### src/rtl/data_point_fifo.sv
// First-word fall-through queue of data points between the input converter and the mapper.
// Status flags are decoded from the registered count only, so ready/write never reach them combinationally.
module data_point_fifo #(
    parameter int DATA_WIDTH = 128,
    parameter int ADDR_BITS  = 4
) (
    input  logic                  clk,
    input  logic                  reset,
    input  logic                  i_res,
    input  logic                  i_fifo_write,
    input  logic [DATA_WIDTH-1:0] i_fifo_data,
    output logic                  o_fifo_full,
    output logic [DATA_WIDTH-1:0] o_data,
    output logic                  o_valid,
    input  logic                  i_ready,
    output logic [ADDR_BITS:0]    o_count,
    output logic                  o_overflow
);

    localparam int DEPTH = 2 ** ADDR_BITS;
    localparam logic [ADDR_BITS:0]   DEPTH_C = (ADDR_BITS + 1)'(DEPTH);
    localparam logic [ADDR_BITS:0]   CNT_ONE = (ADDR_BITS + 1)'(1);
    localparam logic [ADDR_BITS-1:0] PTR_ONE = ADDR_BITS'(1);

    logic [DATA_WIDTH-1:0] mem_r [DEPTH];
    logic [ADDR_BITS-1:0]  wr_ptr_r;
    logic [ADDR_BITS-1:0]  rd_ptr_r;
    logic [ADDR_BITS:0]    count_r;
    logic                  overflow_r;
    logic                  full_s;
    logic                  valid_s;
    logic                  wr_en_s;
    logic                  rd_en_s;

    assign full_s      = (count_r == DEPTH_C);
    assign valid_s     = (count_r != {(ADDR_BITS + 1){1'b0}});
    assign o_fifo_full = full_s;
    assign o_valid     = valid_s;
    assign o_count     = count_r;
    assign o_overflow  = overflow_r;
    assign o_data      = mem_r[rd_ptr_r];

    // Accept decisions; a synchronous clear suppresses both transfers.
    always_comb begin
        wr_en_s = 1'b0;
        rd_en_s = 1'b0;
        if (i_res) begin
            wr_en_s = 1'b0;
            rd_en_s = 1'b0;
        end else begin
            wr_en_s = i_fifo_write & ~full_s;
            rd_en_s = valid_s & i_ready;
        end
    end

    // Storage array, intentionally left without reset.
    always_ff @(posedge clk) begin
        if (wr_en_s) begin
            mem_r[wr_ptr_r] <= i_fifo_data;
        end
    end

    // Pointers, occupancy count and sticky overflow flag.
    always_ff @(posedge clk or posedge reset) begin
        if (reset) begin
            wr_ptr_r   <= {ADDR_BITS{1'b0}};
            rd_ptr_r   <= {ADDR_BITS{1'b0}};
            count_r    <= {(ADDR_BITS + 1){1'b0}};
            overflow_r <= 1'b0;
        end else if (i_res) begin
            wr_ptr_r   <= {ADDR_BITS{1'b0}};
            rd_ptr_r   <= {ADDR_BITS{1'b0}};
            count_r    <= {(ADDR_BITS + 1){1'b0}};
            overflow_r <= 1'b0;
        end else begin
            if (wr_en_s) begin
                wr_ptr_r <= wr_ptr_r + PTR_ONE;
            end
            if (rd_en_s) begin
                rd_ptr_r <= rd_ptr_r + PTR_ONE;
            end
            case ({wr_en_s, rd_en_s})
                2'b10:   count_r <= count_r + CNT_ONE;
                2'b01:   count_r <= count_r - CNT_ONE;
                default: count_r <= count_r;
            endcase
            if (i_fifo_write && full_s) begin
                overflow_r <= 1'b1;
            end
        end
    end

endmodule

### config.mk
export PLATFORM = asap7
export DESIGN_NAME = data_point_fifo
export DESIGN_NICKNAME = d
export VERILOG_FILES = /design/src/rtl/data_point_fifo.sv
export SDC_FILE = /design/constraint.sdc
export NUM_CORES = 2
export LEC_CHECK = 0
export BUFFER_PORTS_ARGS = -buffer_cell BUFx2_ASAP7_75t_R
export CORE_MARGIN = 1.2
export CORE_UTILIZATION = 40
export CORNER = BC
export DETAILED_ROUTE_END_ITERATION = 8
export GPL_TIMING_DRIVEN = 0
export PLACE_DENSITY = 0.66
export SLEW_MARGIN = 20
export SYNTH_ARGS = -nofsm -noshare
export SYNTH_HDL_FRONTEND = slang
export SYNTH_SLANG_ARGS = --single-unit
export TNS_END_PERCENT = 50
### constraint.sdc
# times in ps, capacitances in fF
create_clock -name clk -period 350 [get_ports clk]
set_input_delay 52.5 -clock clk [delete_from_list [all_inputs] [get_ports clk]]
set_output_delay 52.5 -clock clk [all_outputs]
set_load 0.5 [all_outputs]
==> key figures <==
Clock network
  • TritonCTS clock tree: built
  • Clock Pin Slew Worst Setup and Hold Paths: roughly 16 ps
  • CTS Buf Count: 107
  • Num Clock Sinks: between 2000 and 2500
  • Worst skew pair latency: ~100 ps
  • Clock buffer depth: 3
  • H-tree Lvls: 3
  • Clk root buf: BUFx16f

STA
  • Max Clock Skew: between 15 and 20 ps
  • Final count of negative-setup-slack endpoints: 129
  • Crit share post-route: 1.18
  • Final Max Slew Viols: 0
  • Fmax: ~2.4 GHz
  • Slew headroom: 0.373
  • Final worst slack: -62.5 ps
  • RSZ-0062 raised after global routing: yes
  • Fin. Hold Viols: 0
  • Post-route minimum period: 413 ps
  • Slew @ Worst Pin: about 200 ps

Floorplan
  • Die area: between 3000 and 4000 um^2
  • Starting Density: 0.403
  • Die W: between 60 and 70 um
  • Cell Rows: around 220
  • Core area: 3480 um^2
  • Ports: between 200 and 300
  • Die Y: around 60 um

Critical path
  • Worst Setup End Kind: primary output
  • Crit Path Category: register to primary output
  • Crit-path leading delay family: buffers and inverters
  • Worst stage delay on the critical path: approximately 45 ps
  • Critical path buffers and inverters: 6
  • Levels on crit path: 9
  • CP arrival: approximately 360 ps
  • Worst Reg-to-Reg Cells: 12
  • Cell with the biggest individual delay on the critical path: DFFASRHQNx1
  • Worst EP required: between 200 and 300 ps
  • Critical Path, Cell by Cell: BUFx6f -> BUFx12f -> BUFx4f -> BUFx6f -> BUFx4f -> OA211x2 -> OAI22x1 -> OA21x2 -> BUFx3
  • Type of origin of the critical path: register
  • Critical Path Fanout Max: 10

Power
  • Pwr Density: between 15000 and 20000 nW/um^2
  • P_leak: 1140 nW
  • Total power: roughly 31 mW
  • Peak supply drop: between 8 and 9 mV

Yosys
  • Yosys warnings: 1
  • Largest cells by area after synthesis: DFFHQNx1 43%, AO21x1 12%, NAND2x1 8.1%, NOR2x1 8.1%, OA211x2 7.4%
  • #FFs+latches synth: 2062
  • Post-synth top area cell: DFFHQNx1
  • Cells after synthesis: roughly 11000
  • Post-synthesis cell type count: 37
  • Post-synth top area share: 0.426
  • Synthesized area per cell: ~0.13 um^2
  • Cell area after synthesis: ~1400 um^2
  • Sequential element share of the synthesized area: 0.430

Detailed routing
  • Via count: about 110k
  • Final ANT Viol Nets: 0
  • Routed wire length: about 53000 um
  • First drt pass iteration count: 6
  • Remaining DRCs: 0
  • DR WL/cell: 4.12 um
  • Vias per cell: between 8 and 9
  • Initial DRC Count: roughly 2700

Hold path
  • HP Class: input pin to register
  • Hold depth: 5

GRT
  • Grt ovf: 0
  • Vias in the first global route: between 90000 and 100k
  • Largest net degree at the start of global routing: 27
  • Total track usage: 0.158
  • Global-route wire length before repair: roughly 70000 um

Layout
  • Synth-to-layout area growth: 12.2%
  • Share of cells above drive strength 1: 0.347
  • Post-route insts no fill: around 13000
  • Layout Nets: around 12000
  • Final core utilization: 0.452
  • # fillers: around 17000
  • # diodes: 0

Placed design
  • Setup WS pre-CTS: -33.7 ps
  • Detailed Place HPWL: 37200 um
  • Routability cong.: approximately 0.64
  • Port bufs: roughly 270
  • Cell total after placement: 12000

Status
  • Status: finished, violations left
  • Failing checks: setup timing

Run
  • Max-cap violation count: 0
## cells by family (layout without fill, tap and decap cells)
logic type               count (synthesis)  in the layout  synth area share
adder cells (fa/ha/maj)                  2              2          0.000291
other                                    1             14         0.0000312
flip-flops                            2062           2062             0.430
XOR/XNOR                                 2              2          0.000229
AO/OA/AOI/OAI                         3603           3603             0.254
AND/OR/NAND/NOR                       3524           3524             0.220
buffers and inverters                 1907           3048            0.0957
## cells in the mapped netlist (all sizes together)
cell          n
AND3        128
AND4         14
INV         889
NOR3          3
OA211       887
OR2         140
OR4           8
DFFHQN     2048
AOI22         1
BUF        1018
TIEHI         1
OR5           2
NAND2      1299
OAI21       131
OR3         276
OAI22         8
AO32          3
NOR2       1296
AOI211        1
AO21       2013
AOI21         6
XNOR2         2
OA21        549
FA            2
DFFASRHQN    14
AO221         1
OA221         3
AND5          1
AND2        357
## cell usage in the layout (no fill, tap or decap), drive strengths merged, types with 276 or more instances in the layout
cell    synthesis  final
BUF          1018   2134
NAND2        1299   1299
OA21          549    549
NOR2         1296   1296
AO21         2013   2013
AND2          357    357
INV           889    910
OR3           276    276
DFFHQN       2048   2048
OA211         887    887
## cell type report
cell class / instances / area, um^2 / share of cell area
plain buffers: 1018 / 112 / 0.0711
clock buffers: 171 / 58.2 / 0.0370
clock inverters: 25 / 3.59 / 0.00228
inverters: 889 / 39.1 / 0.0249
multi-input cells: 7131 / 666 / 0.423
flip-flops and latches: 2062 / 603 / 0.383
well taps: 656 / 19.1 / 0.0122
tie cells: 14 / 0.612 / 0.000389
repair buffers: 945 / 72.6 / 0.0461
## registers in the layout (all words and copies together), names as in the netlist
signal and cells:
wr_ptr_r 4, rd_ptr_r 4, o_overflow 1, o_count 5
mem_r 2048
## metrics by stage
stage	setup TNS [ps]	hold slack, ps	instance area [um^2]
detailed placement	-1417	35.0	1440
finish	-6627	18.3	1570
global route	-7497	16.1	1570
floorplan	0	33.4	1400
global placement	-1258	34.7	1440
CTS	-8401	0.0243	1560
## worst paths after layout
kind,start,endpoint,slack [ps]
worst max-delay path,rd_ptr_r[1]$_DFFE_PP0P_,o_data[7],-63
worst min-delay path,i_fifo_data[74],mem_r[15][74]$_DFFE_PP_,18
worst max register to register,o_count[3]$_DFFE_PP0P_,o_count[3]$_DFFE_PP0P_,-6
worst min register to register,mem_r[15][17]$_DFFE_PP_,mem_r[15][17]$_DFFE_PP_,36
max in group asynchronous,reset,rd_ptr_r[1]$_DFFE_PP0P_,286
min in group asynchronous,reset,o_overflow$_DFFE_PP0P_,32
## worst min-delay path, cell delays in order
cell	delay, ps
BUFx2	11
BUFx2	12
BUFx2	14
BUFx2	19
AO21x1	18
## power breakdown
group | internal (mW) | switching, mW
sequential | 10.9 | 0.880
combinational | 5.97 | 5.28
clock | 5.01 | 3.42
total | 21.8 | 9.59
## layer usage
metal	vias to the layer above	global-route usage	share of wire	wire length, um
M7	-	0.00125	0.0013	71
M6	8	0.00162	0.0023	120
M5	66	0.0481	0.048	2540
M4	1187	0.0765	0.16	8460
M3	10400	0.312	0.46	24500
M2	62900	0.338	0.33	17500
M1	38600	-	-	-
## timing repair
| item | in CTS | in global routing |
|---|---|---|
| setup buffers | 18 | 16 |
| pin swaps | 10 | 51 |
| gates cloned | 6 | 16 |
| resized for setup | 429 | 243 |
| endpoints found under the setup margin | 129 | 140 |
| hold buffers | 622 | 0 |
| hold endpoints to repair | 1996 | 0 |
(Power assumes the default switching activity.)
